`config.mk`:
```
export PLATFORM = asap7
export DESIGN_NAME = vp_mac_scheduler
export DESIGN_NICKNAME = d
export VERILOG_FILES = /design/src/rtl/vp_mac_pkg.sv /design/src/rtl/axis_hold_reg.sv /design/src/rtl/vp_mac_scheduler.sv
export SDC_FILE = /design/constraint.sdc
export NUM_CORES = 1
export LEC_CHECK = 0
export ABC_AREA = 1
export BUFFER_PORTS_ARGS = -buffer_cell BUFx2_ASAP7_75t_R
export CORE_MARGIN = 2
export CORE_UTILIZATION = 30
export CORNER = TC
export CTS_CLUSTER_DIAMETER = 15
export DETAILED_ROUTE_END_ITERATION = 16
export PLACE_DENSITY = 0.59
export SYNTH_ARGS = -nofsm -noshare
export SYNTH_HDL_FRONTEND = slang
export SYNTH_SLANG_ARGS = --single-unit
```
`constraint.sdc`:
```
# times in ps, capacitances in fF
create_clock -name CLK -period 620 [get_ports CLK]
set_input_delay 62 -clock CLK [delete_from_list [all_inputs] [get_ports CLK]]
set_output_delay 62 -clock CLK [all_outputs]
set_load 1 [all_outputs]
```
`src/rtl/vp_mac_pkg.sv`:
```
// Shared types and constants for the temporal MAC job scheduler and its benches.
package vp_mac_pkg;

    // Job sequencing states, in the order a job walks through them.
    typedef enum logic [2:0] {
        ST_IDLE       = 3'd0,
        ST_SEND_PREC  = 3'd1,
        ST_SEND_SCALE = 3'd2,
        ST_STREAM     = 3'd3,
        ST_FLUSH      = 3'd4,
        ST_WAIT_RES   = 3'd5,
        ST_OUT        = 3'd6
    } sched_state_t;

    // Highest legal precision code.
    localparam logic [3:0] PREC_MAX  = 4'd8;

    // Precision codes understood by the MAC (activation bits / weight bits).
    localparam logic [3:0] PREC_A8W8 = 4'd0;
    localparam logic [3:0] PREC_A8W4 = 4'd1;
    localparam logic [3:0] PREC_A8W2 = 4'd2;
    localparam logic [3:0] PREC_A4W8 = 4'd3;
    localparam logic [3:0] PREC_A4W4 = 4'd4;
    localparam logic [3:0] PREC_A4W2 = 4'd5;
    localparam logic [3:0] PREC_A2W8 = 4'd6;
    localparam logic [3:0] PREC_A2W4 = 4'd7;
    localparam logic [3:0] PREC_A2W2 = 4'd8;

    // True when a precision code is one the MAC supports.
    function automatic logic prec_legal(input logic [3:0] prec);
        return (prec <= PREC_MAX);
    endfunction

endpackage

```
`src/rtl/axis_hold_reg.sv`:
```
// One-entry valid/ready holding register: accepts a beat when empty and keeps
// it stable on the output until the downstream side takes it.
module axis_hold_reg #(
    parameter int DW = 32
) (
    input  logic          CLK,
    input  logic          RESET,
    input  logic          in_valid,
    output logic          in_ready,
    input  logic [DW-1:0] in_data,
    output logic          out_valid,
    input  logic          out_ready,
    output logic [DW-1:0] out_data
);

    logic          valid_r;
    logic [DW-1:0] data_r;

    // Fill when empty, drain on the output handshake; a full entry never takes new data.
    always_ff @(posedge CLK) begin
        if (RESET) begin
            valid_r <= 1'b0;
            data_r  <= {DW{1'b0}};
        end else if (in_valid && !valid_r) begin
            valid_r <= 1'b1;
            data_r  <= in_data;
        end else if (valid_r && out_ready) begin
            valid_r <= 1'b0;
        end
    end

    assign in_ready  = !valid_r;
    assign out_valid = valid_r;
    assign out_data  = data_r;

endmodule

```
`src/rtl/vp_mac_scheduler.sv`:
```
// Job sequencer for one temporal MAC: wraps an operand stream with the
// precision, scale and flush beats the MAC expects, then returns its result.
module vp_mac_scheduler
    import vp_mac_pkg::*;
#(
    parameter int AXIS_DW = 32,
    parameter int LEN_W   = 16
) (
    input  logic               CLK,
    input  logic               RESET,
    input  logic               CMD_VALID,
    output logic               CMD_READY,
    input  logic [3:0]         CMD_PREC,
    input  logic [31:0]        CMD_SCALE,
    input  logic [LEN_W-1:0]   CMD_LEN,
    input  logic [7:0]         CMD_TID,
    input  logic               S_AXIS_TVALID,
    output logic               S_AXIS_TREADY,
    input  logic [AXIS_DW-1:0] S_AXIS_TDATA,
    input  logic               S_AXIS_TLAST,
    output logic               M_AXIS_TVALID,
    input  logic               M_AXIS_TREADY,
    output logic [AXIS_DW-1:0] M_AXIS_TDATA,
    output logic               M_AXIS_TLAST,
    output logic               M_AXIS_TUSER,
    output logic [7:0]         M_AXIS_TID,
    input  logic               MAC_AXIS_TVALID,
    output logic               MAC_AXIS_TREADY,
    input  logic [AXIS_DW-1:0] MAC_AXIS_TDATA,
    input  logic               MAC_AXIS_TLAST,
    input  logic [7:0]         MAC_AXIS_TID,
    output logic               R_AXIS_TVALID,
    input  logic               R_AXIS_TREADY,
    output logic [AXIS_DW-1:0] R_AXIS_TDATA,
    output logic [7:0]         R_AXIS_TID,
    output logic               BUSY,
    output logic [15:0]        JOBS_DONE,
    output logic               ERR
);

    localparam logic [LEN_W-1:0] CNT_ONE = {{(LEN_W-1){1'b0}}, 1'b1};

    sched_state_t       state_r;
    sched_state_t       state_nxt_s;
    logic [3:0]         prec_r;
    logic [31:0]        scale_r;
    logic [7:0]         tid_r;
    logic [LEN_W-1:0]   cnt_r;
    logic               err_r;
    logic [15:0]        jobs_done_r;

    logic               cmd_ok_s;
    logic               cnt_last_s;
    logic               s_fire_s;
    logic               mac_fire_s;
    logic               r_fire_s;
    logic               cmd_ready_s;
    logic               m_valid_s;
    logic [AXIS_DW-1:0] m_data_s;
    logic               m_last_s;
    logic               m_user_s;
    logic               s_ready_s;
    logic               hold_in_valid_s;
    logic               hold_in_ready_s;
    logic               hold_out_valid_s;
    logic [AXIS_DW-1:0] hold_out_data_s;
    logic               unused_s;

    // The MAC's TLAST and the upper operand bits carry nothing this block needs.
    assign unused_s = ^{MAC_AXIS_TLAST, S_AXIS_TDATA[AXIS_DW-1:16]};

    assign cmd_ok_s   = prec_legal(CMD_PREC) && (CMD_LEN != {LEN_W{1'b0}});
    assign cnt_last_s = (cnt_r == CNT_ONE);
    assign s_fire_s   = (state_r == ST_STREAM) && S_AXIS_TVALID && M_AXIS_TREADY;
    assign mac_fire_s = hold_in_valid_s && hold_in_ready_s;
    assign r_fire_s   = hold_out_valid_s && R_AXIS_TREADY;

    // Per-state MAC beat contents, stream pass-through and next-state selection.
    always_comb begin
        state_nxt_s     = state_r;
        cmd_ready_s     = 1'b0;
        m_valid_s       = 1'b0;
        m_data_s        = {AXIS_DW{1'b0}};
        m_last_s        = 1'b0;
        m_user_s        = 1'b0;
        s_ready_s       = 1'b0;
        hold_in_valid_s = 1'b0;
        case (state_r)
            ST_IDLE: begin
                cmd_ready_s = 1'b1;
                if (CMD_VALID && cmd_ok_s) begin
                    state_nxt_s = ST_SEND_PREC;
                end else begin
                    state_nxt_s = ST_IDLE;
                end
            end
            ST_SEND_PREC: begin
                m_valid_s = 1'b1;
                m_user_s  = 1'b1;
                m_data_s  = AXIS_DW'(prec_r);
                if (M_AXIS_TREADY) begin
                    state_nxt_s = ST_SEND_SCALE;
                end else begin
                    state_nxt_s = ST_SEND_PREC;
                end
            end
            ST_SEND_SCALE: begin
                m_valid_s = 1'b1;
                m_data_s  = AXIS_DW'(scale_r);
                if (M_AXIS_TREADY) begin
                    state_nxt_s = ST_STREAM;
                end else begin
                    state_nxt_s = ST_SEND_SCALE;
                end
            end
            ST_STREAM: begin
                m_valid_s = S_AXIS_TVALID;
                s_ready_s = M_AXIS_TREADY;
                m_data_s  = AXIS_DW'(S_AXIS_TDATA[15:0]);
                m_last_s  = cnt_last_s;
                if (s_fire_s && cnt_last_s) begin
                    state_nxt_s = ST_FLUSH;
                end else begin
                    state_nxt_s = ST_STREAM;
                end
            end
            ST_FLUSH: begin
                m_valid_s = 1'b1;
                m_last_s  = 1'b1;
                if (M_AXIS_TREADY) begin
                    state_nxt_s = ST_WAIT_RES;
                end else begin
                    state_nxt_s = ST_FLUSH;
                end
            end
            ST_WAIT_RES: begin
                hold_in_valid_s = MAC_AXIS_TVALID;
                if (MAC_AXIS_TVALID && hold_in_ready_s) begin
                    state_nxt_s = ST_OUT;
                end else begin
                    state_nxt_s = ST_WAIT_RES;
                end
            end
            ST_OUT: begin
                if (r_fire_s) begin
                    state_nxt_s = ST_IDLE;
                end else begin
                    state_nxt_s = ST_OUT;
                end
            end
            default: begin
                state_nxt_s = ST_IDLE;
            end
        endcase
    end

    // State register; reset abandons any job in flight.
    always_ff @(posedge CLK) begin
        if (RESET) begin
            state_r <= ST_IDLE;
        end else begin
            state_r <= state_nxt_s;
        end
    end

    // Descriptor latch, beat counter, sticky error and completed-job counter.
    always_ff @(posedge CLK) begin
        if (RESET) begin
            prec_r      <= 4'd0;
            scale_r     <= 32'd0;
            tid_r       <= 8'd0;
            cnt_r       <= {LEN_W{1'b0}};
            err_r       <= 1'b0;
            jobs_done_r <= 16'd0;
        end else begin
            case (state_r)
                ST_IDLE: begin
                    if (CMD_VALID) begin
                        prec_r  <= CMD_PREC;
                        scale_r <= CMD_SCALE;
                        tid_r   <= CMD_TID;
                        cnt_r   <= CMD_LEN;
                        if (!cmd_ok_s) begin
                            err_r <= 1'b1;
                        end
                    end
                end
                ST_STREAM: begin
                    if (s_fire_s) begin
                        cnt_r <= cnt_r - CNT_ONE;
                        // Producer framing is advisory: a wrong TLAST is flagged, the counter still rules.
                        if (S_AXIS_TLAST != cnt_last_s) begin
                            err_r <= 1'b1;
                        end
                    end
                end
                ST_WAIT_RES: begin
                    if (mac_fire_s && (MAC_AXIS_TID != tid_r)) begin
                        err_r <= 1'b1;
                    end
                end
                ST_OUT: begin
                    if (r_fire_s) begin
                        jobs_done_r <= jobs_done_r + 16'd1;
                    end
                end
                default: begin
                end
            endcase
        end
    end

    axis_hold_reg #(
        .DW (AXIS_DW)
    ) u_res_hold (
        .CLK       (CLK),
        .RESET     (RESET),
        .in_valid  (hold_in_valid_s),
        .in_ready  (hold_in_ready_s),
        .in_data   (MAC_AXIS_TDATA),
        .out_valid (hold_out_valid_s),
        .out_ready (R_AXIS_TREADY),
        .out_data  (hold_out_data_s)
    );

    assign CMD_READY       = cmd_ready_s;
    assign S_AXIS_TREADY   = s_ready_s;
    assign M_AXIS_TVALID   = m_valid_s;
    assign M_AXIS_TDATA    = m_data_s;
    assign M_AXIS_TLAST    = m_last_s;
    assign M_AXIS_TUSER    = m_user_s;
    assign M_AXIS_TID      = tid_r;
    assign MAC_AXIS_TREADY = (state_r == ST_WAIT_RES) && hold_in_ready_s;
    assign R_AXIS_TVALID   = hold_out_valid_s;
    assign R_AXIS_TDATA    = hold_out_data_s;
    assign R_AXIS_TID      = tid_r;
    assign BUSY            = (state_r != ST_IDLE);
    assign JOBS_DONE       = jobs_done_r;
    assign ERR             = err_r;

endmodule
```
`asap7_excerpts/config.mk`:
```
# From asap7/config.mk (excerpt)
# A value set with ?= is a default, which the design's own settings replace.
export DONT_USE_CELLS          = *x1p*_ASAP7* *xp*_ASAP7*
export DONT_USE_CELLS          += SDF* ICG*
export IO_PLACER_H             ?= M4
export IO_PLACER_V             ?= M5
export PLACE_DENSITY ?= 0.60
export MIN_ROUTING_LAYER       ?= M2
export MIN_CLK_ROUTING_LAYER   ?= M4
export MAX_ROUTING_LAYER       ?= M7
```
`asap7_excerpts/tech.lef`:
```
# From asap7/lef/asap7_tech_1x_201209.lef (excerpt)
LAYER M1
  TYPE ROUTING ;
  DIRECTION VERTICAL ;
  PITCH 0.036 ;
  WIDTH 0.018 ;
END M1
LAYER M2
  TYPE ROUTING ;
  DIRECTION HORIZONTAL ;
  WIDTH 0.018 ;
  PITCH 0.045 0.036 ;
END M2
LAYER M3
  TYPE ROUTING ;
  DIRECTION VERTICAL ;
  PITCH 0.036 ;
  WIDTH 0.018 ;
END M3
LAYER M4
  TYPE ROUTING ;
  DIRECTION HORIZONTAL ;
  PITCH 0.048 ;
  WIDTH 0.024 ;
END M4
LAYER M5
  TYPE ROUTING ;
  DIRECTION VERTICAL ;
  PITCH 0.048 ;
  WIDTH 0.024 ;
END M5
LAYER M6
  TYPE ROUTING ;
  DIRECTION HORIZONTAL ;
  PITCH 0.064 ;
  WIDTH 0.032 ;
END M6
LAYER M7
  TYPE ROUTING ;
  DIRECTION VERTICAL ;
  PITCH 0.064 ;
  WIDTH 0.032 ;
  TYPE ROUTING ;
  DIRECTION VERTICAL ;
END M7
# From asap7/lef/asap7sc7p5t_28_R_1x_220121a.lef (excerpt)
SITE asap7sc7p5t
  CLASS CORE ;
  SIZE 0.054 BY 0.270 ;
END asap7sc7p5t
```
`asap7_excerpts/setRC.tcl`:
```
# From asap7/setRC.tcl (excerpt)
# Resistance in kohm and capacitance in fF, per um of wire. Final timing uses extracted values instead.
set_layer_rc -layer M2 -resistance 4.62311E-02 -capacitance 1.84542E-01
set_layer_rc -layer M3 -resistance 3.63251E-02 -capacitance 1.53955E-01
set_layer_rc -layer M4 -resistance 2.03083E-02 -capacitance 1.89434E-01
set_layer_rc -layer M5 -resistance 1.93005E-02 -capacitance 1.71593E-01
set_layer_rc -layer M6 -resistance 1.18619E-02 -capacitance 1.76146E-01
set_layer_rc -layer M7 -resistance 1.25311E-02 -capacitance 1.47030E-01
set_wire_rc -signal -resistance 3.23151E-02 -capacitance 1.73323E-01
set_wire_rc -clock -resistance 5.13971E-02 -capacitance 1.44549E-01
```
`asap7_excerpts/cells.lib`:
```
/* Parts of the Liberty data used for synthesis and timing (excerpt, values as in the source). It
   holds, for a selection of cell families, the type with the most instances after synthesis (run
   1). It also covers part of the worst setup path after layout (run 1). Delay tables are given for
   some arcs of that path. Further tables are examples, with their first few index points only.
   Units and nominal conditions, the same in each file, are given once. Other cells, attributes and
   tables are omitted. */
/* asap7/lib/NLDM/asap7sc7p5t_INVBUF_RVT_TT_nldm_220122.lib.gz */
library (asap7sc7p5t_INVBUF_RVT_TT_nldm_211120) {
  delay_model : table_lookup;
  capacitive_load_unit (1,ff);
  leakage_power_unit : "1pW";
  time_unit : "1ps";
  voltage_unit : "1V";
  nom_temperature : 25;
  nom_voltage : 0.7;
  operating_conditions (PVT_0P7V_25C) {
    process : 1;
    temperature : 25;
    voltage : 0.7;
  }
  lu_table_template (delay_template_7x7_x1) {
    variable_1 : input_net_transition;
    variable_2 : total_output_net_capacitance;
  }
  cell (BUFx3_ASAP7_75t_R) {
    area : 0.08748;
    pin (Y) {
      direction : output;
      function : "A";
      timing () {
        related_pin : "A";
        timing_sense : positive_unate;
        timing_type : combinational;
        cell_rise (delay_template_7x7_x1) {
          index_1 ("5, 10, 20, 40, 80, 160, 320");
          index_2 ("1.44, 2.88, 5.76, 11.52, 23.04, 46.08, 92.16");
          values ( \
            "15.3359, 17.743, 21.9643, 29.8402, 45.2127, 75.7325, 136.685", \
            "17.108, 19.5031, 23.7218, 31.6066, 46.9681, 77.5072, 138.462", \
            "20.3993, 22.7706, 26.961, 34.7612, 50.1283, 80.6707, 141.619", \
            "25.6271, 28.069, 32.3295, 40.228, 55.5787, 85.9752, 146.954", \
            "32.6833, 35.2581, 39.5581, 47.4627, 62.842, 93.3083, 154.336", \
            "41.9449, 44.8229, 49.3642, 57.2867, 72.6131, 103.187, 164.469", \
            "53.6869, 56.99, 62.0785, 70.2437, 85.4655, 115.86, 176.886" \
          );
        }
      }
    }
    pin (A) {
      direction : input;
      capacitance : 0.62959;
    }
  }
  cell (INVx1_ASAP7_75t_R) {
    area : 0.04374;
    leakage_power () {
      value : 51.1588;
    }
    pin (Y) {
      direction : output;
      function : "!A";
    }
    pin (A) {
      direction : input;
      capacitance : 0.619928;
    }
  }
}
/* asap7/lib/NLDM/asap7sc7p5t_OA_RVT_TT_nldm_211120.lib.gz */
library (asap7sc7p5t_OA_RVT_TT_nldm_211120) {
  power_lut_template (power_template_7x7_x1) {
    variable_1 : input_transition_time;
    variable_2 : total_output_net_capacitance;
  }
  cell (OA21x2_ASAP7_75t_R) {
    area : 0.10206;
    leakage_power () {
      value : 177.822;
    }
    pin (Y) {
      direction : output;
      function : "(A1 * B) + (A2 * B)";
      internal_power () {
        related_pin : "B";
        when : "(!A1 * A2)";
        rise_power (power_template_7x7_x1) {
          index_1 ("5, 10, 20");
          index_2 ("1.44, 2.88, 5.76");
          values ( \
            "0.171632, 0.179926, 0.188341", \
            "0.167973, 0.176017, 0.184647", \
            "0.163838, 0.167562, 0.176935" \
          );
        }
      }
    }
    pin (A1) {
      direction : input;
      capacitance : 0.554684;
    }
    pin (A2) {
      direction : input;
      capacitance : 0.584891;
    }
    pin (B) {
      direction : input;
      capacitance : 0.572654;
    }
  }
}
/* asap7/lib/NLDM/asap7sc7p5t_SEQ_RVT_TT_nldm_220123.lib */
library (asap7sc7p5t_SEQ_RVT_TT_nldm_220123) {
  power_lut_template (passive_power_template_7x1) {
    variable_1 : input_transition_time;
  }
  cell (DFFHQNx1_ASAP7_75t_R) {
    area : 0.2916;
    leakage_power () {
      value : 229.737;
    }
    pin (QN) {
      direction : output;
      function : "IQN";
    }
    pin (CLK) {
      direction : input;
      capacitance : 0.474736;
      internal_power () {
        when : "(!D * !QN)";
        fall_power (passive_power_template_7x1) {
          index_1 ("5, 10, 20");
          values ( \
            "0.573837, 0.570405, 0.564506" \
          );
        }
      }
    }
    pin (D) {
      direction : input;
      capacitance : 0.558822;
    }
    ff (IQN,IQNN) {
      clocked_on : "CLK";
      next_state : "!D";
    }
  }
}
/* asap7/lib/NLDM/asap7sc7p5t_SIMPLE_RVT_TT_nldm_211120.lib.gz */
library (asap7sc7p5t_SIMPLE_RVT_TT_nldm_211120) {
  lu_table_template (delay_template_7x7_x1) {
    variable_1 : input_net_transition;
    variable_2 : total_output_net_capacitance;
  }
  cell (AND3x1_ASAP7_75t_R) {
    area : 0.08748;
    pin (Y) {
      direction : output;
      function : "(A * B * C)";
      timing () {
        related_pin : "B";
        timing_sense : positive_unate;
        timing_type : combinational;
        cell_rise (delay_template_7x7_x1) {
          index_1 ("5, 10, 20, 40, 80, 160, 320");
          index_2 ("0.72, 1.44, 2.88, 5.76, 11.52, 23.04, 46.08");
          values ( \
            "22.9573, 26.7061, 33.1734, 44.982, 67.8443, 113.285, 204.001", \
            "24.1001, 27.8392, 34.2918, 46.1185, 68.9829, 114.424, 205.138", \
            "26.3619, 30.0796, 36.5231, 48.3377, 71.2109, 116.645, 207.375", \
            "30.2558, 34.1009, 40.6426, 52.5282, 75.4107, 120.863, 211.598", \
            "36.0929, 39.9638, 46.6283, 58.6928, 81.8073, 127.282, 218.033", \
            "44.0733, 48.1499, 54.9234, 67.0659, 90.2441, 136.11, 226.82", \
            "55.2132, 59.7234, 66.812, 79.244, 102.313, 148.075, 239.221" \
          );
        }
      }
    }
    pin (A) {
      direction : input;
      capacitance : 0.589755;
    }
    pin (B) {
      direction : input;
      capacitance : 0.553015;
    }
    pin (C) {
      direction : input;
      capacitance : 0.55229;
    }
  }
  cell (NAND2x1_ASAP7_75t_R) {
    area : 0.08748;
    leakage_power () {
      value : 91.2355;
    }
    pin (Y) {
      direction : output;
      function : "(!A) + (!B)";
    }
    pin (A) {
      direction : input;
      capacitance : 0.990183;
    }
    pin (B) {
      direction : input;
      capacitance : 0.990331;
    }
  }
  cell (NOR2x1_ASAP7_75t_R) {
    area : 0.08748;
    pin (Y) {
      direction : output;
      function : "(!A * !B)";
      timing () {
        related_pin : "B";
        timing_sense : negative_unate;
        timing_type : combinational;
        cell_rise (delay_template_7x7_x1) {
          index_1 ("5, 10, 20, 40, 80, 160, 320");
          index_2 ("0.72, 1.44, 2.88, 5.76, 11.52, 23.04, 46.08");
          values ( \
            "8.21993, 11.1629, 16.8677, 28.0452, 50.4656, 95.2178, 184.709", \
            "9.71345, 12.7294, 18.3724, 29.6078, 52.0548, 96.8005, 186.4", \
            "12.2779, 15.8252, 21.623, 32.8967, 55.2697, 99.886, 189.438", \
            "15.6756, 20.4139, 27.8606, 39.4473, 61.8779, 106.531, 195.971", \
            "19.9003, 26.358, 36.3008, 51.8688, 75.5422, 120.47, 208.914", \
            "25.2662, 33.8815, 47.4124, 68.0857, 99.8104, 147.629, 237.408", \
            "31.9081, 43.0836, 61.2083, 89.1961, 132.093, 195.567, 292.277" \
          );
        }
      }
    }
    pin (A) {
      direction : input;
      capacitance : 1.00136;
    }
    pin (B) {
      direction : input;
      capacitance : 1.01718;
    }
  }
}
```
; Use of the excerpt's cells after synthesis (run 1)
[synth_cells_by_type]
columns = cell_type, n, total_area_um2
row1 = OA21x2, 132, 13.472
row2 = DFFHQNx1, 113, 32.951
row3 = INVx1, 98, 4.287
row4 = NAND2x1, 59, 5.161
row5 = NOR2x1, 57, 4.986
row6 = AND3x1, 14, 1.225
row7 = BUFx3, 5, 0.437
row8 = other types (26), 231, 24.319
row9 = all cells, 709, 86.838

; Slew, load and delay along the final worst setup path (run 1)
; Extracted parasitics: loads include the wires, and delays are computed at the effective capacitance, not at the whole load.
[layout_path_start]
kind = register -> output
launch_clk_at_ps = 81.5
[layout_arcs]
columns = cell_type, arc, edge_in_out, input_wire_delay_ps, input_transition_ps, fanout, load_fF, arc_delay_ps
row1 = DFFHQNx1, CLK to QN, rise to rise, 0.0, 14.6, 1, 0.65, 49.6
row2 = BUFx3, A to Y, rise to rise, 0.0, 16.8, 27, 21.25, 44.0
row3 = AND3x1, B to Y, rise to rise, 3.3, 72.4, 19, 12.40, 82.3
row4 = INVx1, A to Y, rise to fall, 0.7, 119.9, 17, 20.47, 104.8
row5 = NOR2x1, B to Y, fall to rise, 11.2, 172.9, 1, 0.58, 24.1
row6 = BUFx2, A to Y, rise to rise, 0.0, 33.7, 1, 1.61, 26.2
[layout_capture]
arrival_ps = 428.1
required_time_ps = 558.0
path_slack_ps = 129.9

==> results.md, run 1 <==
- Setup violations remaining at the end of the flow were counted as 0.
- The count of synthesis-stage warnings from yosys is 1.
- The capturing element type of the critical path is an output port.
- After clock tree synthesis, the clock-pin slew on the worst setup and hold paths is 16 ps.
- The run finished with clean final reports.
- Across the routed clock network, the largest skew measured is 5.96 ps.
- The number of detailed-routing iterations run before antenna repair is 4.
- The number of rows created at floorplan is 62.
- In this run, synthesis produced a sequential element count of 113.
- The endpoint arrival time on the critical path is 428 ps.
- In this run the count of I/O pins placed on the die edge is 246.
- The clock period minus final worst setup slack is 490 ps.
- The post-synthesis instance total is 709.
- The complex-gate fraction of the synthesized area is 31.7%.
- After synthesis, the mean cell area works out to 0.122 um^2.
- The required time of the critical path is 558 ps.
- The total nets after synthesis is 850.
- Of the total synthesized cell area, the portion taken by XOR and XNOR cells is 2.03%.
- The number of buffers on the longest clock path is 2.
- The share of the Yosys chip area taken by registers is 37.9%.
- The worst setup path is launched from a flip-flop.
- The analysis attributes to cell leakage a power of 109 nW.
- TritonCTS built the clock tree.
- Global routing used 6.69% of the available tracks across all layers.
- The share of the synthesized area in the top cell type is 37.9%.
- For this run, design rule violations remaining after detail routing come to 0.
- For this run, asynchronously set or reset flops after synthesis account for 0%.
- The synthesized-area fraction occupied by adder cells is 0%.
- Setup repair after global routing left no endpoint under its margin.
- The H-tree level count is 4.
- The type of the worst min-delay path is in2reg.
- The worst-skew pair later-pin latency is 84 ps.
- Wires add up to 2.46 mm.
- The tree is rooted in a BUFx4.
- The floorplan step set the die width to 21.0 um.
- The final standard cell utilization of the core is 40.4%.
- The dominant combinational cell family by area after synthesis is compound AO/OA/AOI/OAI gates.
- The worst max-slew margin expressed relative to the limit is 36.0%.
- The die covers 442 um^2.
- The repair_antennas step left the layout with diodes totalling 0.
- The layout overhead on the synthesized area is 32.1%.
- The number of cells on the worst reg-to-reg path is 6.
- Dividing the detail-routed wire length by the instance count gives 2.22 um.
- The synthesized-area fraction occupied by and/or/nand/nor cells is 18.5%.
- The mapped netlist covers 86.8 um^2.
- The starting density of the core is 30.6%.
- The hold violation count in the final report came to 0.
- The worst hold path was traced through 3 stages.
- The final critical-path share of the clock period is 79.0%.
- Global routing finished with a remaining overflow of 0.
- At the pin with the least slew margin, the transition time is 205 ps.
- The maximum VDD drop is 0.00219 V.
- By startpoint and endpoint, the worst setup path is classified as reg2out.
- The die is 21.0 um tall.
- After detailed routing, the number of vias per cell comes to 6.37.
- In this run, CTS created clock tree buffers numbering 17.
- The via count of the first global-routing pass is 6713.
- Based on the critical path, the design can be clocked at up to 2040 MHz.
- The top flip-flop cell by instance count after synthesis is DFFHQNx1.
- In the post-synthesis netlist, the biggest area contributors are DFFHQNx1 (38%), OA21x2 (16%), NAND2x1 (5.9%), NOR2x1 (5.7%), AOI21x1 (5.1%).
- Cells with a size suffix above 1 make up 51.7% of the layout.
- The clock sink count is 113.
- The final layout contains 1111 nets.
- The pin count of the biggest net entering global routing is 86.
- The largest fanout of any net on the critical path is 27.
- Adding up every negative setup slack in the final design gives 0 ps.
- The number of port buffers is 228.
- The routed via count is 7048.
- The floorplan step defined a core boundary enclosing 284 um^2.
- The wire length of the first global-routing pass is 3.71 mm.
- The number of max-cap violations is 0.
- The synthesized netlist contains 33 unique library cells.
- The congestion estimate from routability-driven global placement came to 0.542.
- The cell type with the largest total area after synthesis is DFFHQNx1.
- For this block, the initial DRC count from the detailed router was 93.
- The number of max-slew violations in the final report is 0.
- The HPWL after detailed placement is 1.82 mm.
- The remaining antenna violation count after routing is 0.
- The total power per unit cell area is 5650 nW/um^2.
[final cells by class]
cell class	instances	area [um^2]
clock buffers	21	4.65
clock inverters	11	2.08
fillers	1419	169
inverters	100	4.45
multi-input cells	444	45.4
flip-flops and latches	113	33.0
well taps	124	3.62
repair buffers	294	21.6
[cells in the final DEF, fill, tap and decap left out, drive strengths merged, types with 2 or more instances in the layout]
| cell | count |
|---|---|
| DFFHQN | 113 |
| OAI22 | 3 |
| XOR2 | 4 |
| AO32 | 16 |
| OR3 | 7 |
| AOI21 | 38 |
| NOR2 | 60 |
| OAI21 | 15 |
| AO21 | 37 |
| CKINVDC | 4 |
| AND3 | 14 |
| INV | 107 |
| XNOR2 | 7 |
| NAND3 | 5 |
| AND2 | 15 |
| NOR3 | 2 |
| BUF | 315 |
| NAND2 | 60 |
| OA211 | 16 |
| OA21 | 132 |
| AND4 | 8 |
[final timing paths]
path	startpoint	to	slack [ps]
min	CMD_LEN[9]	cnt_r[9]	5
max reg2reg	state_r[2]	prec_r[3]	185
min reg2reg	ERR	ERR	54
max	state_r[2]	M_AXIS_TDATA[28]	130
[state kept, by name, summed over array words and instances, names as in the netlist]
signal                flops
u_res_hold.out_valid      1
u_res_hold.out_data      32
prec_r                    4
state_r                   3
M_AXIS_TID                8
JOBS_DONE                16
ERR                       1
scale_r                  32
cnt_r                    16
[where the power goes]
group,leakage (nW),internal (W),total [W],switching [W]
clock network,8.68,0.000171,0.000286,0.000115
logic,75.3,0.0000583,0.000116,0.0000574
registers,25.2,0.000236,0.000247,0.0000103
total,109,0.000465,0.000648,0.000183
[what timing repair did]
action / 4_1_cts / 5_1_grt
hold endpoints to repair: 56 / 4
setup buffers: 0 / 0
hold buffers: 56 / 4
gates resized for setup: 0 / 0
[through the flow]
step                instance area [um^2]  hold WS [ps]  instances  total power [W]  setup slack (ps)
floorplan                           86.8          52.0        709         0.000337               301
global placement                     104          54.0       1015         0.000363               190
detailed placement                   104          54.7       1015         0.000363               190
CTS                                  114        0.0610       1103         0.000653               124
global route                         115        0.0622       1107         0.000667              98.4
finish                               115          5.33       1107         0.000648               130
[synth_stat cells, types with 14 or more instances]
library cell  count
AND2x2           14
AND3x1           14
AO21x1           37
AO32x1           16
AOI21x1          38
BUFx2            45
DFFHQNx1        113
INVx1            98
NAND2x1          59
NOR2x1           57
OA211x2          16
OA21x2          132
OAI21x1          15
[cells by family (layout without fill, tap and decap cells)]
family,Yosys count,after routing
AOI/OAI and AO/OA,260,260
and+or+nand+nor,173,173
buffers and inverters,152,426
DFF,113,113
xor gates and xnor gates,11,11
[critical path: stages (launching register included)]
cell and delay [ps]:
DFFHQNx1 50, BUFx3 44, AND3x1 82, INVx1 105
NOR2x1 24, BUFx2 26
[routing by layer]
layer	GRT usage [%]	vias to the layer above	wire length (um)
M4	4.64	126	325
M7	0	-	0
M6	0	0	0
M2	13.5	3638	927
M3	12.0	413	1040
M1	-	2871	-
M5	2.98	0	158
Note: power is estimated with default switching activity, not from simulation.
==> inputs of run 2 (changes only) <==
- PLACE_DENSITY: 0.59 -> 0.61
- clock period: 620 -> 450 ps (I/O delays scaled with it)
==> results.md, run 2 (same netlist as run 1, synthesis figures left out) <==
- The flow ran to the end, and the final reports show no timing, DRC or antenna violations.
- The wire length after detailed routing is 2.47 mm (+0.77%).
- The worst max-slew margin expressed relative to the limit was 46.6% (+11 points).
- The final global-route overflow total is 0 (unchanged).
- The detail-routed via count per cell is 6.25 (-1.8%).
- The maximum VDD drop is 0.00294 V (+34%).
- The clock-pin slew reported for the worst setup and hold paths after clock tree synthesis is 17 ps (about the same).
- The critical setup path kind is reg2out.
- The routed via count was 7443 (+5.6%).
- In this run the most critical hold path is launched from CMD_LEN[0].
- The number of rows created at floorplan is 62 (unchanged).
- Setup repair after global routing left no endpoint under its margin.
- The worst-skew pair later-pin latency is 89 ps (+5 ps).
- The minimum setup slack among reg-to-reg paths is 93 ps (-93 ps).
- The DRC violation total after the first TritonRoute iteration is 101 (+8.6%).
- The total global-route track usage is 6.69% (about the same).
- The number of cells in the design after placement is 1019 (+0.39%).
- The final estimated routing congestion in global placement came to 0.557 (+2.7%).
- The hold slack is 5.02 ps (-0.310 ps).
- The hold violation count in the final report is 0 (unchanged).
- The total number of nets in the final design is 1194 (+7.5%).
- The fraction of layout cells with a size suffix above 1 is 55.5% (+3.9 points).
- The delay of the slowest critical-path stage is 77 ps (-28 ps).
- The core region area is 284 um^2 (unchanged).
- The number of standard cells in the final layout excluding fillers is 1190 (+7.5%).
- The area of the die is 442 um^2 (unchanged).
- The endpoint identified for the worst register-to-register timing path is cnt_r[15].
- The buffers plus inverters on the worst setup path came to 3 (unchanged).
- The signal on the critical path passes through NOR2x2 > NAND2x2 > INVx1 > BUFx3 > AO21x1 > BUFx2.
- In this run the critical register-to-register path is launched from state_r[1].
- The largest fanout of any net on the critical path was 22 (-19%).
- The pin count of the biggest net entering global routing was 65 (-24%).
- The number of buffers on the longest clock path came to 2 (unchanged).
- The die extent in x is 21.0 um (unchanged).
- The path depth of the worst reg2reg path was 9 (+3).
- The remaining antenna violation count after routing came to 0 (unchanged).
- The final critical-path share of the clock period is 91.0%.
- The HPWL after detailed placement was 1.84 mm (+1.4%).
- The element type at the critical path start is a flip-flop.
- The number of max-cap violations is 0 (unchanged).
- The type of the worst min-delay path is in2reg.
- The cell at the root of the clock tree is BUFx4.
- The final setup violation count is 0 (unchanged).
- The total power per unit cell area is 7420 nW/um^2 (+31%).
- The endpoint arrival time on the critical path was 364 ps (-64 ps).
- Leaving out fill and tap cells, the most frequent cell in the layout is BUFx2.
- The slowest cell on the critical path is DFFHQNx1.
- The final standard cell utilization of the core is 42.6% (+2.2 points).
- The setup fix buffers added after clock tree synthesis is 0 (unchanged).
- The worst hold path depth is 4 (+1).
- The leakage power of the design is 115 nW (+5.4%).
- The average wire per standard cell came to 2.08 um (-6.3%).
- The DRC violation count after routing is 0 (unchanged).
- The worst hold path terminates at cnt_r[0].
- The H-tree level count was 4 (unchanged).
- The via count of the first global-routing pass is 7048 (+5.0%).
- The setup TNS came to 0 ps (unchanged).
- The number of max-slew violations in the final report was 0 (unchanged).
- The number of detailed-routing iterations run before antenna repair is 2 (-2).
- The number of inserted diodes is 0 (unchanged).
- The overall die height came to 21.0 um (unchanged).
- The number of port buffers is 228 (unchanged).
- TritonCTS built the clock tree.
- The clock sink count is 113 (unchanged).
- The top cell types in the final layout, fill and taps aside, are BUFx2 (367), OA21x2 (132), DFFHQNx1 (113), INVx1 (95), NAND2x1 (59).
- The slew at the pin with the worst max-slew slack was 171 ps (-34.2 ps).
- The setup skew after layout is 11.5 ps (+5.49 ps).
- The kind of cell with the highest combined delay along the critical path is buffers and inverters.
- The worst setup path is captured at an output port.
- The starting density of the core is 30.6% (unchanged).
- The layout overhead on the synthesized area is 39.3%.
- The wire length of the first global-routing pass is 3.73 mm (+0.67%).
- The peak clock frequency supported by timing is 2440 MHz.
- The clock period minus final worst setup slack is 409 ps.
- The required time of the critical path is 405 ps (-153 ps).
- The count of pins on the block boundary is 246 (unchanged).
- The number of buffers inserted during clock tree synthesis is 17 (unchanged).
-- run 2: worst register-to-register path, stage by stage, from the launching register on --
cell,delay (ps)
DFFHQNx1,77
NOR2x2,51
NAND2x2,32
NOR2x2,16
AND2x4,23
NOR2x2,38
INVx3,45
NAND2x1,32
AND2x2,26
NOR2x1,10
-- run 2: metrics by stage --
stage | power (W) | worst slack [ps] | instance area, um^2
floorplan | 0.000464 | 148 | 86.8
finish | 0.000897 | 40.7 | 121
global placement | 0.000501 | 92.1 | 104
global route | 0.000924 | 22.1 | 121
CTS | 0.000904 | 12.0 | 121
detailed placement | 0.000501 | 92.2 | 104
-- run 2: how the worst max path moves through the flow --
stage | from | to | slack [ps] | depth (start not counted)
after CTS | state_r[1] | M_AXIS_TDATA[26] | 12 | 6
final | state_r[1] | M_AXIS_TLAST | 41 | 6
after global routing | state_r[1] | M_AXIS_TLAST | 22 | 6
after global placement | state_r[1] | cnt_r[15] | 92 | 9
after detailed placement | state_r[1] | cnt_r[15] | 92 | 9
after floorplan | state_r[1] | M_AXIS_TVALID | 148 | 6
-- run 2: power by group --
part	switching [W]	total (W)	internal [W]
combinational	0.0000821	0.000172	0.0000898
sequential	0.0000141	0.000340	0.000326
clock	0.000165	0.000386	0.000221
total	0.000261	0.000897	0.000636
-- run 2: metal layers --
layer	track usage, %	routed length (um)	part of all wire [%]	up-vias
M1	-	-	-	3037
M2	13.6	940	38	3875
M3	12.4	1080	44	405
M4	4.25	299	12	124
M5	2.67	154	6.2	2
M6	0	0	0	0
M7	0	0	0	-
-- run 2: what timing repair did --
action,CTS,global route
endpoints found under the setup margin,0,16
endpoints found under the hold margin,83,5
gates resized for setup,0,1
hold buffers,134,5
-- run 2: final cells by class --
type,instances,area (um^2)
Sequential cell,113,33.0
Inverter,100,4.46
Timing Repair Buffer,377,27.7
Fill cell,1436,163
Multi-Input combinational cell,444,45.4
Clock inverter,13,2.60
Clock buffer,19,4.24
Tap cell,124,3.62
